--- config.mk ---
export PLATFORM = ihp-sg13g2
export DESIGN_NAME = dcd_frame_sequencer
export DESIGN_NICKNAME = d
export VERILOG_FILES = /design/src/rtl/dcd_frame_sequencer_pkg.sv /design/src/rtl/des4_edge_detect.sv /design/src/rtl/dcd_frame_sequencer.sv
export SDC_FILE = /design/constraint.sdc
export NUM_CORES = 1
export LEC_CHECK = 0
export ABC_CLOCK_PERIOD_IN_PS = 1800
export BUFFER_PORTS_ARGS = -buffer_cell sg13g2_buf_2
export CORE_MARGIN = 24
export CORE_UTILIZATION = 40
export DETAILED_ROUTE_END_ITERATION = 6
export PLACE_DENSITY = 0.66
export SYNTH_ARGS = -nofsm -noshare
export SYNTH_HDL_FRONTEND = slang
export SYNTH_HIERARCHICAL = 1
export SYNTH_SLANG_ARGS = --single-unit
--- constraint.sdc ---
create_clock -name CLK_80 -period 1.8 [get_ports CLK_80]
set_input_delay 0.09 -clock CLK_80 [delete_from_list [all_inputs] [get_ports CLK_80]]
set_output_delay 0.09 -clock CLK_80 [all_outputs]
set_load 0.02 [all_outputs]
--- src/rtl/dcd_frame_sequencer_pkg.sv ---
// Shared definitions for the DCD frame/row sequencer: state encoding,
// deserializer sample ordering and default widths.
package dcd_frame_sequencer_pkg;

    // Default widths of the row counter, frame counter and lane mask.
    localparam int ROW_W_DEF   = 10;
    localparam int FRAME_W_DEF = 16;
    localparam int N_CH_DEF    = 64;

    // Samples per deserialized word (one word per CLK_80 cycle).
    localparam int DES_W = 4;

    // Bit 0 of every deserialized word holds the earliest sample.
    localparam bit SAMPLE_LSB_FIRST = 1'b1;

    typedef enum logic [1:0] {
        ST_IDLE      = 2'd0,
        ST_WAIT_SYNC = 2'd1,
        ST_RUN       = 2'd2
    } seq_state_t;

endpackage

--- src/rtl/des4_edge_detect.sv ---
// Rising-edge finder for one 4-sample deserialized word. It keeps the last
// sample of the previous word so edges across word boundaries are seen.
module des4_edge_detect
    import dcd_frame_sequencer_pkg::*;
(
    input  logic             clk,
    input  logic             rst_n,
    input  logic [DES_W-1:0] word,
    output logic             edge_found,
    output logic [1:0]       phase,
    output logic             multi
);

    logic             prev_q;
    logic [DES_W-1:0] ordered;
    logic [DES_W-1:0] rise;

    // Put the samples in time order, earliest at index 0.
    always_comb begin
        ordered = word;
        if (!SAMPLE_LSB_FIRST) begin
            for (int i = 0; i < DES_W; i++) begin
                ordered[i] = word[DES_W-1-i];
            end
        end
    end

    // Mark every 0->1 transition; report the earliest one and flag extras.
    always_comb begin
        // NOTE: every output gets a default first so no path can infer a latch.
        rise       = ordered & ~{ordered[DES_W-2:0], prev_q};
        edge_found = |rise;
        multi      = (rise & (rise - 4'd1)) != '0;
        phase      = '0;
        for (int i = DES_W - 1; i >= 0; i--) begin
            if (rise[i]) begin
                phase = i[1:0];
            end
        end
    end

    // Remember the latest sample every cycle, whatever the sequencer state.
    always_ff @(posedge clk or negedge rst_n) begin
        if (!rst_n) begin
            prev_q <= 1'b0;
        end else begin
            // NOTE: sequential state uses non-blocking assignments only.
            prev_q <= ordered[DES_W-1];
        end
    end

endmodule

--- src/rtl/dcd_frame_sequencer.sv ---
// Frame/row sequencer for the DCD emulator readout path. Tracks frame and
// row position from deserialized FSYNC/R2S words and gates the output lanes.
module dcd_frame_sequencer
    import dcd_frame_sequencer_pkg::*;
#(
    parameter int ROW_W   = ROW_W_DEF,
    parameter int FRAME_W = FRAME_W_DEF,
    parameter int N_CH    = N_CH_DEF
) (
    input  logic               CLK_80,
    input  logic               RST_N,
    input  logic               ENABLE,
    input  logic [ROW_W-1:0]   CFG_ROWS,
    input  logic [N_CH-1:0]    CFG_CH_EN,
    input  logic               ERR_CLR,
    input  logic [DES_W-1:0]   FSYNC_DES,
    input  logic [DES_W-1:0]   R2S_DES,
    output logic               ROW_STROBE,
    output logic [1:0]         ROW_PHASE,
    output logic [ROW_W-1:0]   ROW_CNT,
    output logic [FRAME_W-1:0] FRAME_CNT,
    output logic               RUNNING,
    output logic [N_CH-1:0]    DISABLE_DO,
    output logic               ERR_SHORT,
    output logic               ERR_NOSYNC,
    output logic               ERR_GLITCH
);

    seq_state_t         state_q, state_d;
    logic               fs_found, r2_found, fs_multi, r2_multi;
    logic [1:0]         fs_phase, r2_phase;
    logic [ROW_W-1:0]   last_row;
    logic [ROW_W-1:0]   row_d;
    logic [FRAME_W-1:0] frame_d;
    logic               strobe_d;
    logic [1:0]         phase_d;
    logic               short_set, nosync_set, glitch_set;

    des4_edge_detect u_fs_edge (
        .clk        (CLK_80),
        .rst_n      (RST_N),
        .word       (FSYNC_DES),
        .edge_found (fs_found),
        .phase      (fs_phase),
        .multi      (fs_multi)
    );

    des4_edge_detect u_r2s_edge (
        .clk        (CLK_80),
        .rst_n      (RST_N),
        .word       (R2S_DES),
        .edge_found (r2_found),
        .phase      (r2_phase),
        .multi      (r2_multi)
    );

    assign last_row = CFG_ROWS - ROW_W'(1);

    // State register.
    always_ff @(posedge CLK_80 or negedge RST_N) begin
        if (!RST_N) begin
            state_q <= ST_IDLE;
        end else begin
            state_q <= state_d;
        end
    end

    // Next-state logic; dropping ENABLE always returns to IDLE.
    always_comb begin
        state_d = state_q;
        case (state_q)
            ST_IDLE:      if (ENABLE)   state_d = ST_WAIT_SYNC;
            ST_WAIT_SYNC: if (fs_found) state_d = ST_RUN;
            ST_RUN:       state_d = ST_RUN;
            default:      state_d = ST_IDLE;
        endcase
        if (!ENABLE) begin
            state_d = ST_IDLE;
        end
    end

    // Next values of the counters, strobe and error events.
    always_comb begin
        row_d      = ROW_CNT;
        frame_d    = FRAME_CNT;
        strobe_d   = 1'b0;
        phase_d    = ROW_PHASE;
        short_set  = 1'b0;
        nosync_set = 1'b0;
        glitch_set = (state_q != ST_IDLE) && (fs_multi || r2_multi);
        if (!ENABLE) begin
            row_d = '0;
        end else begin
            case (state_q)
                ST_IDLE: begin
                    row_d   = '0;
                    frame_d = '0;
                end
                ST_WAIT_SYNC: begin
                    // The very first FSYNC cannot be short: no frame was running.
                    if (fs_found) begin
                        row_d    = '0;
                        frame_d  = FRAME_CNT + FRAME_W'(1);
                        strobe_d = 1'b1;
                        phase_d  = fs_phase;
                    end
                end
                ST_RUN: begin
                    if (fs_found) begin
                        short_set = (ROW_CNT != last_row);
                        row_d     = '0;
                        frame_d   = FRAME_CNT + FRAME_W'(1);
                        strobe_d  = 1'b1;
                        phase_d   = fs_phase;
                    end else if (r2_found) begin
                        if (ROW_CNT == last_row) begin
                            row_d      = '0;
                            nosync_set = 1'b1;
                        end else begin
                            row_d = ROW_CNT + ROW_W'(1);
                        end
                        strobe_d = 1'b1;
                        phase_d  = r2_phase;
                    end
                end
                default: row_d = '0;
            endcase
        end
    end

    // Output registers; RUNNING and the lane mask follow the next state so
    // they switch together with the state register.
    always_ff @(posedge CLK_80 or negedge RST_N) begin
        if (!RST_N) begin
            ROW_STROBE <= 1'b0;
            ROW_PHASE  <= '0;
            ROW_CNT    <= '0;
            FRAME_CNT  <= '0;
            RUNNING    <= 1'b0;
            DISABLE_DO <= '1;
            ERR_SHORT  <= 1'b0;
            ERR_NOSYNC <= 1'b0;
            ERR_GLITCH <= 1'b0;
        end else begin
            ROW_STROBE <= strobe_d;
            ROW_PHASE  <= phase_d;
            ROW_CNT    <= row_d;
            FRAME_CNT  <= frame_d;
            RUNNING    <= (state_d == ST_RUN);
            DISABLE_DO <= (state_d == ST_RUN) ? ~CFG_CH_EN : '1;
            // A new error in the clearing cycle survives the clear.
            ERR_SHORT  <= (ERR_SHORT  & ~ERR_CLR) | short_set;
            ERR_NOSYNC <= (ERR_NOSYNC & ~ERR_CLR) | nosync_set;
            ERR_GLITCH <= (ERR_GLITCH & ~ERR_CLR) | glitch_set;
        end
    end

endmodule

### After elaboration in Yosys (flattened, before gate mapping)

Index checks and enable logic that the tools add are counted.

| word-level totals | value |
|---|---|
| bits of input ports | 86 |
| output and inout port bits | 97 |
| bits in registers | 101 |

| cells by class | value |
|---|---|
| equal/unequal tests | 10 |
| add/subtract/negate cells | 5 |
| bitwise gates (word level) | 14 |
| multiplexer cells | 37 |
| reductions and logical operators | 14 |

Operators with widths:

| cell | number |
|---|---|
| 2-to-1 mux 64 bit | 1 |
| inverter 64 bit | 1 |
| 2-to-1 mux 10 bit | 5 |
| case mux 16 bit (2 select lines) | 1 |
| 2-to-1 mux 2 bit | 13 |
| case mux 10 bit (2 select lines) | 1 |
| adder 16 x 1 -> 16 bit (second input constant) | 1 |
| AND 4 bit | 4 |
| 2-to-1 mux 16 bit | 1 |
| 2-to-1 mux 1 bit | 12 |
| adder 10 x 1 -> 10 bit (second input constant) | 1 |
| equality test 10 bit | 1 |
| inequality test 10 bit | 1 |
| subtractor 10 x 1 -> 10 bit (second input constant) | 1 |
| inverter 4 bit | 2 |
| nonzero test 4 bit | 2 |
| OR reduction 4 bit | 2 |
| subtractor 4 x 1 -> 4 bit (second input constant) | 2 |
| inequality test 3 bit (second input constant) | 2 |
| case mux 2 bit (3 select lines) | 1 |
| nonzero test 2 bit | 3 |
| equality test 2 bit (second input constant) | 2 |
| inequality test 4 bit (second input constant) | 1 |
| case mux 2 bit (2 select lines) | 1 |
| other kinds (14) | 18 |

### Logic depth before layout (Yosys ltp)

Gate-level depths: netlist of run 1.

| logic depth | value |
|---|---|
| word-level depth | 9 |
| depth in mapped cells | 10 |
| mapped depth without buffers | 10 |

### Hierarchy

The synthesis of run 1 kept the hierarchy.

By module, submodules not included:

| module | area an instance (µm²) | seq. area each (µm²) | instances | cells an instance |
|---|---|---|---|---|
| dcd_frame_sequencer | 7,692.6 | 4,800.9 | 1 | 432 |
| des4_edge_detect | 188.7 | 49.0 | 2 | 17 |

### Worst setup path before layout of run 1

No wires, ideal clock.

| timing path | value |
|---|---|
| path type | register -> register |
| start | register FRAME_CNT[5] |
| end | register FRAME_CNT[15] |
| required time | 1.678 ns |
| slack | 0.380 ns |
| path buffers | 0 |
| period minus slack after synthesis | 1.420 ns |
| data arrival time | 1.298 ns |
| cell stages (with the launch flop) | 8 |
| path through | dfrbpq_1 > nand4_1 > nor4_1 > and4_1 > and2_1 > nand3_1 > xor2_1 > nor2_1 |

| on the way | value |
|---|---|
| word-level cells in the longest chain between the ends | 3 |

RTL lines:

| item | line | source |
|---|---|---|
| start: declaration | dcd_frame_sequencer.sv:21 | `output logic [FRAME_W-1:0] FRAME_CNT,` |
| start signal: assignment | dcd_frame_sequencer.sv:148 | `FRAME_CNT <= frame_d;` |
| adder 16 x 1 -> 16 bit | dcd_frame_sequencer.sv:103, dcd_frame_sequencer.sv:112 |  |
| 2-to-1 mux 16 bit | dcd_frame_sequencer.sv:101, dcd_frame_sequencer.sv:109 |  |
| case mux 16 bit (2 select lines) | dcd_frame_sequencer.sv:94 | `case (state_q)` |

No other way between the ends. The select of a mux whose other input is x is not followed.
A chain may end at the register's enable or synchronous reset.

### Worst setup path in the final report of run 1

| timing path | value |
|---|---|
| start | input FSYNC_DES[3] |
| end | register FRAME_CNT[8] |

| on the way | value |
|---|---|
| word-level cells in the longest chain between the ends | 4 |

RTL lines:

| item | line | source |
|---|---|---|
| start: declaration | dcd_frame_sequencer.sv:16 | `input logic [DES_W-1:0] FSYNC_DES,` |
| AND 4 bit | des4_edge_detect.sv:31 | `rise = ordered & ~{ordered[DES_W-2:0], prev_q};` |
| OR reduction 4 bit | des4_edge_detect.sv:32 | `edge_found = \|rise;` |
| net fs_found | dcd_frame_sequencer.sv:30 | `logic fs_found, r2_found, fs_multi, r2_multi;` |
| inequality test 2 x 1 -> 1 bit (no line) | -- |  |
| AND reduction 3 bit (no line) | -- |  |

The timed path passes the listed nets, and every way through them passes these cells.

==> results of run 1 <==
metal layers:
metal | GRT usage | up-vias | wire length (um)
Metal1 | - | 2137 | -
Metal2 | 0.209 | 1800 | 12100
Metal3 | 0.101 | 100 | 7600
Metal4 | 0.00308 | 0 | 674
Metal5 | 0 | - | 0
repair_timing:
action | CTS | global route
endpoints found under the hold margin | 69 | 0
gates resized for setup | 0 | 0
hold buffers | 68 | 0
state kept, by name, indices dropped and copies added, names as in the netlist:
name / flops
DISABLE_DO: 64
ERR_GLITCH: 1
ERR_NOSYNC: 1
ERR_SHORT: 1
FRAME_CNT: 16
ROW_CNT: 10
ROW_PHASE: 2
ROW_STROBE: 1
RUNNING: 1
state_q: 1
u_fs_edge/prev_q: 1
u_r2s_edge/prev_q: 1
cells in the final DEF, fill, tap and decap left out, types with 10 or more instances in the layout:
master,n
nand2_1,23
and2_1,72
dfrbpq_1,100
nand2b_1,14
buf_1,35
nor2b_1,16
buf_2,183
a21oi_1,12
nor2_1,27
dlygate4sd3_1,68
nand3_1,11
o21ai_1,31
inv_1,94
a22oi_1,11
xor2_1,10
buf_16,16
through the flow:
step	hold WS (ns)	std cells	power, uW
CTS	0.124	771	5830
detailed placement	0.196	674	3730
global route	0.127	771	5960
floorplan	0.122	466	3460
global placement	0.192	674	3710
finish	0.142	771	5800
report_power, final:
part	switching, uW	internal, uW
Sequential	37.5	3170
Combinational	299	283
Clock	657	1350
area by class of cell:
type | count | area [um^2]
clock inverters | 12 | 65.3
clock buffers | 17 | 749
flip-flops and latches | 100 | 4900
repair buffers | 287 | 3040
fillers | 979 | 7460
inverters | 82 | 446
multi-input cells | 273 | 2610
worst register-to-register path, delay by kind of cell (launching register included):
| family | cells | stage delay (ns) |
|---|---|---|
| simple gates | 6 | 0.80 |
| compound gates | 2 | 0.21 |
| flops | 1 | 0.18 |
| xor+xnor | 1 | 0.14 |
| buf+inv | 1 | 0.08 |
cell families (layout without fill, tap and decap cells):
kind of cell	count (synthesis)	count (layout)	synth area share
compound gates	60	60	0.0737
flops	100	100	0.607
xor+xnor	17	17	0.0306
simple gates	194	194	0.215
buf+inv	93	398	0.0690
mux	2	2	0.00472
path summary, 6_finish.rpt:
path                            slack [ns]                       start  cells after the start                        to
max in group asynchronous             1.18                       RST_N                      4  DISABLE_DO[62]$_DFF_PN1_
worst max register to register        0.27  u_fs_edge/prev_q$_DFF_PN0_                     10  FRAME_CNT[8]$_DFFE_PN0P_
worst min-delay path                  0.14                  R2S_DES[0]                      4  ROW_PHASE[0]$_DFFE_PN0P_
worst min register to register        0.29        ERR_GLITCH$_DFF_PN0_                      2      ERR_GLITCH$_DFF_PN0_
min in group asynchronous             0.18                       RST_N                      2  DISABLE_DO[12]$_DFF_PN1_
worst max-delay path                  0.21                FSYNC_DES[3]                     12  FRAME_CNT[8]$_DFFE_PN0P_
==> summary.md, run 1 <==
| Metric | Value |
|---|---|
| Run status | `complete, but fails checks` |
| Violated checks | `fanout limit` |
| Max-cap violations | `0` |
| DP Worst Slack | `0.259 ns` |
| Setup TNS Final | `0 ns` |
| Core box area | `19300 um^2` |
| Worst Path Arrival | `1.76 ns` |
| P&R area growth vs syn | `46.4%` |
| Max stage delay on crit path | `0.34 ns` |
| Total setup buffers inserted after CTS | `0` |
| CP Class | `input port to register` |
| Number of remaining DRC errors | `0` |
| Post-DP HPWL | `15.7 mm` |
| Syn Area/Cell | `17.3 um^2` |
| Layout Utilization | `0.613` |
| Avg WL per Cell | `26.5 um` |
| Endpoints failing setup | `0` |
| 1st-iter DRT viols | `209` |
| RePlAce Congestion | `0.553` |
| Clock sinks | `100` |
| Root Buffer | `buf_8` |
| Largest net degree at the start of global routing | `17` |
| #FFs+latches synth | `100` |
| DR vias | `4037` |
| CP max FO | `5` |
| Area leader, netlist | `dfrbpq_1` |
| Total gr overflow | `0` |
| Clock slew at reported path FFs | `0.03 ns` |
| CP delay by family, top | `simple AND/OR/NAND/NOR gates` |
| Final Hold Violating Endpoints | `0` |
| Relative slew slack | `0.878` |
| TritonCTS Buffers | `17` |
| Tap Count | `0` |
| Site Rows | `36` |
| Share of the yosys chip area belonging to registers | `0.607` |
| Placed Area | `9890 um^2` |
| Cell mode on critical path | `nor2_1` |
| Number of buffers and inverters on the critical path | `3` |
| RSZ-0062 raised after global routing | `false` |
| Die W | `190 um` |
| Final period util | `0.884` |
| Routed wire length | `20.4 mm` |
| Final WS setup | `0.208 ns` |
| Synth Flop Type | `dfrbpq_1` |
| Via density | `5.24` |
| IO Pins | `183` |
| GRT Overall Usage | `0.0750` |
| Crit-path slowest cell | `dlygate4sd3_1` |
| Synth top area share | `0.607` |
| Diode count | `0` |
| Synthesized area | `8070 um^2` |
| Antenna-violating nets left | `0` |
| Initial antenna violation count | `0` |
| DRT Pass-1 Iters | `4` |
| Clk Latency, worst-skew pair | `0.29 ns` |
| FMAX | `0.628 GHz` |
| Synth top area cells | `dfrbpq_1 (61%), and2_1 (8.1%), inv_1 (5.5%)` |
| Max-fanout violation count | `1` |
| PwrDens | `491 nW/um^2` |
| CP required | `1.97 ns` |
| Leak | `0.558 uW` |
| Die Height | `190 um` |
| Count leader, synth | `dfrbpq_1` |
| Net Count, Synth | `552` |
| Netlist cell types | `32` |
| Worst Hold Class | `input port to register` |
| Crit. End Element | `register` |
| Worst slew pin tran | `0.305 ns` |
| Skew final | `0.00629 ns` |
| Vias in the first global route | `4122` |
| Post-Synthesis Cells | `466` |
| Worst VDD drop | `13.8 mV` |
| Tmin final | `1.59 ns` |
| Share of cells above drive strength 1 | `0.270` |
| Critical path cell sequence | `dlygate4sd3_1, buf_2, nor2b_2, nor2_1, nand3b_1, inv_1, a21oi_1, o21ai_1, nor3_1, nand4_1, xor2_1, nor2_1` |
| First-pass GRT wire length | `30.3 mm` |
| CTS tree | `done` |
| Synth top cells by count | `dfrbpq_1 (100), inv_1 (82), and2_1 (72)` |
| Synth warnings | `5` |
| Fin nets | `847` |
| H-tree Lvls | `4` |
| Final instance area | `11800 um^2` |
| Number of port buffers | `182` |
| Initial Util | `0.419` |
| Startpoint Class | `input port` |
| Slew Limit Fails | `0` |
| Die area | `36100 um^2` |
| CTS max path bufs | `2` |
No activity file was read; power rests on OpenSTA's default activity.
==> run 2: changes to the inputs <==
Settings changed: CTS_CLUSTER_SIZE set to 5, RECOVER_POWER set to 100.
==> run 2 against run 1 <==
First-iteration DRC count is 6.2% higher. Sequential share of layout area increased by 0.65 points. Clock-buffer cell count stayed put. Via count fell by 0.72%. Clock power is essentially flat. The flow still finishes with violations (fanout limit). Wire length shrank 0.30%. Critical path type unchanged.
==> summary.md, run 2 (same netlist as run 1, synthesis figures left out) <==
| Metric | Value |
|---|---|
| Run status | `complete, but fails checks` |
| Violated checks | `fanout limit` |
| Crit path from | `FSYNC_DES[3]` |
| P&R area growth vs syn | `44.1%` |
| DRT Pass-1 Iters | `4` |
| Routed wire length | `20.3 mm` |
| Slew Limit Fails | `0` |
| Final Hold Violating Endpoints | `0` |
| FMAX | `0.615 GHz` |
| CTS tree | `done` |
| Total gr overflow | `0` |
| Diode count | `0` |
| Site Rows | `36` |
| Initial Util | `0.419` |
| TritonCTS Buffers | `17` |
| Root Buffer | `buf_8` |
| RR Endpoint | `FRAME_CNT[8]$_DFFE_PN0P_` |
| Avg WL per Cell | `26.4 um` |
| Fin Hold WS | `0.137 ns` |
| Final instance area | `11600 um^2` |
| Post-DP HPWL | `15.7 mm` |
| Skew final | `0.00728 ns` |
| Max-fanout violation count | `1` |
| Leak | `0.558 uW` |
| Largest net degree at the start of global routing | `17` |
| Relative slew slack | `0.874` |
| RePlAce Congestion | `0.553` |
| PwrDens | `496 nW/um^2` |
| Vias in the first global route | `4122` |
| Antenna-violating nets left | `0` |
| Number of remaining DRC errors | `0` |
| Most frequent cells in the layout | `buf_1 (136), dfrbpq_1 (100), inv_1 (94), buf_2 (82), and2_1 (72)` |
| Layout Utilization | `0.604` |
| Via density | `5.20` |
| Worst reg-to-reg path cell count | `10` |
| Core box area | `19300 um^2` |
| Total power | `5770 uW` |
| Clock sinks | `100` |
| RSZ-0062 raised after global routing | `false` |
| Worst VDD drop | `12.3 mV` |
| Flop2flop setup slack | `0.25 ns` |
| Top reg by flops | `DISABLE_DO` |
| Final period util | `0.904` |
| Largest registers | `DISABLE_DO (64), FRAME_CNT (16), ROW_CNT (10)` |
| Initial antenna violation count | `0` |
| First-pass GRT wire length | `30.3 mm` |
| Crit. End Element | `register` |
| Total setup buffers inserted after CTS | `0` |
| Number of port buffers | `182` |
| Placed Area | `9890 um^2` |
| CTS max path bufs | `2` |
| Worst Path Arrival | `1.80 ns` |
| Setup TNS Final | `0 ns` |
| Hold_sp | `R2S_DES[0]` |
| CP Class | `input port to register` |
| Worst Hold Class | `input port to register` |
| IO Pins | `183` |
| Die W | `190 um` |
| Share of cells above drive strength 1 | `0.139` |
| DR vias | `4008` |
| Die Height | `190 um` |
| CP required | `1.97 ns` |
| H-tree Lvls | `4` |
| Max-cap violations | `0` |
| Hold_buf cts | `68` |
| Tmin final | `1.63 ns` |
| Tap Count | `0` |
| Worst slew pin tran | `0.316 ns` |
| 1st-iter DRT viols | `222` |
| Clk Latency, worst-skew pair | `0.29 ns` |
| Endpoints failing setup | `0` |
| Max reg flops | `64` |
| FF-to-FF Start | `u_fs_edge/prev_q$_DFF_PN0_` |
| Commonest non-fill, non-tap cell in the layout | `buf_1` |
| GRT Overall Usage | `0.0750` |
| Crit path to | `FRAME_CNT[8]$_DFFE_PN0P_` |
| CP max FO | `5` |
| Clock slew at reported path FFs | `0.03 ns` |
| Fin nets | `847` |
| Startpoint Class | `input port` |
| Die area | `36100 um^2` |
| PostCTS Resize Cnt | `0` |
-- run 2: changes by cell type in the layout (fill, tap and decap cells not counted) --
cell / before / now
buf_2: 183 / 82
buf_1: 35 / 136
-- run 2: how the worst min path moves through the flow --
stage / end / cells past startpoint
after CTS: ROW_PHASE[0]$_DFFE_PN0P_ / 4
after detailed placement: u_fs_edge/prev_q$_DFF_PN0_ / 1
after global routing: ROW_PHASE[0]$_DFFE_PN0P_ / 4
after floorplan: u_fs_edge/prev_q$_DFF_PN0_ / 0
final: ROW_PHASE[0]$_DFFE_PN0P_ / 4
after global placement: u_fs_edge/prev_q$_DFF_PN0_ / 1
-- run 2: worst max-delay path, stage by stage --
cell and delay, ns:
dlygate4sd3_1 0.34, buf_1 0.08, nor2b_2 0.15, nor2_1 0.06, nand3b_1 0.06, inv_1 0.08, a21oi_1 0.10, o21ai_1 0.12
nor3_1 0.30, nand4_1 0.22, xor2_1 0.14, nor2_1 0.05
-- run 2: final cells by class --
type | instances | area [um^2]
clock buffers | 17 | 749
fillers | 1028 | 7640
inverters | 82 | 446
clock inverters | 12 | 65.3
multi-input cells | 273 | 2610
repair buffers | 287 | 2860
flip-flops and latches | 100 | 4900
-- run 2: metal layers --
metal | vias up | global-route usage | routed length (um)
Metal5 | - | 0 | 0
Metal4 | 0 | 0.00308 | 494
Metal3 | 83 | 0.101 | 7630
Metal2 | 1791 | 0.209 | 12200
Metal1 | 2134 | - | -
-- run 2: where the power goes --
part	switching, uW	internal [uW]
Combinational	299	258
Sequential	37.7	3170
Clock	654	1350
Total	991	4780
-- run 2: metrics by stage --
step,instances,setup WS [ns]
after floorplan,466,0.380
after detailed placement,674,0.259
after CTS,771,0.219
final,771,0.173
after global routing,771,0.0416
after global placement,674,0.322
==> run 3: changes to the inputs <==
Settings changed: PLACE_DENSITY 0.66 to 0.67.
==> run 3 against run 2 <==
The flow still finishes with violations (fanout limit). Combinational power fell by 2%. Sequential power barely moved. Final cell count rose by 0.13%. Final area fell by 0.14%. Die area did not move. Critical path type unchanged.
==> summary.md, run 3 (same netlist as run 1, synthesis figures left out) <==
| Metric | Value |
|---|---|
| Internal | `4780 uW` |
| Most frequent cells in the layout | `buf_1 (139), dfrbpq_1 (100), inv_1 (94), buf_2 (82), and2_1 (72)` |
| 1st-iter DRT viols | `227` |
| Placed Cells | `676` |
| Top reg by flops | `DISABLE_DO` |
| Site Rows | `36` |
| Leak | `0.559 uW` |
| Max-cap violations | `0` |
| Root Buffer | `buf_8` |
| Die area | `36100 um^2` |
| Tmin final | `1.64 ns` |
| Post-DP HPWL | `15.7 mm` |
| RePlAce Congestion | `0.582` |
| Worst Path Arrival | `1.81 ns` |
| Hold_sp | `R2S_DES[0]` |
| Worst VDD drop | `4.67 mV` |
| Number of remaining DRC errors | `0` |
| Via density | `5.25` |
| Clock slew at reported path FFs | `0.03 ns` |
| Sequential share of power | `0.556` |
| Crit. End Element | `register` |
| Share of cells above drive strength 1 | `0.135` |
| Die Height | `190 um` |
| CP required | `1.98 ns` |
| Total gr overflow | `0` |
| Logic pwr share | `0.095` |
| Endpoints failing setup | `0` |
| Vias in the first global route | `4134` |
| Tap Count | `0` |
| H-tree Lvls | `4` |
| GRT Overall Usage | `0.0758` |
| IO Pins | `183` |
| Fin nets | `848` |
| CTS tree | `done` |
| Avg WL per Cell | `26.4 um` |
| Worst Hold Class | `input port to register` |
| FF-to-FF Start | `ROW_CNT[1]$_DFFE_PN0P_` |
| Initial antenna violation count | `0` |
| PostCTS Resize Cnt | `0` |
| Cell depth of the worst hold path | `4` |
| Worst slew pin tran | `0.316 ns` |
| Largest registers | `DISABLE_DO (64), FRAME_CNT (16), ROW_CNT (10)` |
| Violated checks | `fanout limit` |
| Max reg flops | `64` |
| PwrDens | `497 nW/um^2` |
| Max-fanout violation count | `1` |
| Clk Latency, worst-skew pair | `0.30 ns` |
| First-pass GRT wire length | `30.5 mm` |
| Skew final | `0.0138 ns` |
| CP Class | `input port to register` |
| CP max FO | `5` |
| Clk pwr share | `0.349` |
| TritonCTS Buffers | `17` |
| RR Endpoint | `ROW_CNT[3]$_DFFE_PN0P_` |
| Sw power | `994 uW` |
| Relative slew slack | `0.874` |
| FMAX | `0.611 GHz` |
| Final instance area | `11600 um^2` |
| Die W | `190 um` |
| P&R area growth vs syn | `43.9%` |
| Routed wire length | `20.4 mm` |
| Final Hold Violating Endpoints | `0` |
| Worst reg-to-reg path cell count | `8` |
| Hold Path Sink | `ROW_PHASE[0]$_DFFE_PN0P_` |
| Setup TNS Final | `0 ns` |
| Antenna-violating nets left | `0` |
| Commonest non-fill, non-tap cell in the layout | `buf_1` |
| CTS max path bufs | `2` |
| Number of port buffers | `182` |
| Diode count | `0` |
| Placed Area | `9900 um^2` |
| Sw Share | `0.172` |
| Clock sinks | `100` |
| Core box area | `19300 um^2` |
| Slew Limit Fails | `0` |
| Initial Util | `0.419` |
| DRT Pass-1 Iters | `6` |
| DR vias | `4053` |
| RSZ-0062 raised after global routing | `false` |
| Startpoint Class | `input port` |
| Final period util | `0.909` |
| Final Non-Filler Cells | `772` |
| Fin Hold WS | `0.118 ns` |
| Run status | `complete, but fails checks` |
| Largest net degree at the start of global routing | `17` |
| Flop2flop setup slack | `0.28 ns` |
[run 3: final cells by class]
class	count	area [um^2]
Fill cell	1027	7650
Clock inverter	12	65.3
Inverter	82	446
Multi-Input combinational cell	273	2610
Sequential cell	100	4900
Clock buffer	17	749
Timing Repair Buffer	288	2850
[run 3: power groups by stage]
stage | clock (uW) | sequential, uW | combinational (uW)
3_3_place_gp | 0 | 3230 | 476
4_1_cts | 2070 | 3210 | 580
2_1_floorplan | 0 | 3250 | 210
6_report | 2020 | 3210 | 548
5_1_grt | 2150 | 3210 | 603
3_5_place_dp | 0 | 3240 | 485
[run 3: per-stage QoR]
step / setup WS (ns) / util / power, uW
finish: 0.163 / 0.603 / 5770
global route: 0.0409 / 0.603 / 5970
CTS: 0.260 / 0.613 / 5860
detailed placement: 0.229 / 0.514 / 3720
global placement: 0.325 / 0.514 / 3710
floorplan: 0.380 / - / 3460
[run 3: worst max-delay path by stage]
| stage | startpoint | end | slack [ns] | cells past startpoint |
|---|---|---|---|---|
| final | FSYNC_DES[3] | FRAME_CNT[8]$_DFFE_PN0P_ | 0.16 | 12 |
| after global routing | FSYNC_DES[3] | ROW_CNT[4]$_DFFE_PN0P_ | 0.04 | 12 |
| after CTS | FRAME_CNT[5]$_DFFE_PN0P_ | FRAME_CNT[15]$_DFFE_PN0P_ | 0.26 | 7 |
| after detailed placement | CFG_ROWS[1] | ROW_CNT[4]$_DFFE_PN0P_ | 0.23 | 9 |
| after global placement | CFG_ROWS[1] | ROW_CNT[1]$_DFFE_PN0P_ | 0.32 | 9 |
| after floorplan | FRAME_CNT[5]$_DFFE_PN0P_ | FRAME_CNT[15]$_DFFE_PN0P_ | 0.38 | 7 |
[run 3: metal layers]
layer	share of wire	wire [um]	track usage	vias to the layer above
Metal5	0.00020	4	0	-
Metal4	0.025	509	0.00197	2
Metal3	0.39	7950	0.106	68
Metal2	0.58	11900	0.207	1841
Metal1	-	-	-	2142
[run 3: what timing repair did]
| action | in CTS | in global routing |
|---|---|---|
| hold buffers | 67 | 0 |
| hold endpoints to repair | 68 | 0 |
| setup buffers | 0 | 0 |
| setup endpoints to repair | 0 | 0 |
[run 3: critical path, stage by stage]
cell,delay (ns)
dlygate4sd3_1,0.35
buf_1,0.09
nor2b_1,0.20
nor2_1,0.08
nand3b_1,0.06
inv_1,0.07
a21oi_1,0.09
o21ai_1,0.11
nor3_1,0.29
nand4_1,0.20
xor2_1,0.13
nor2_1,0.06
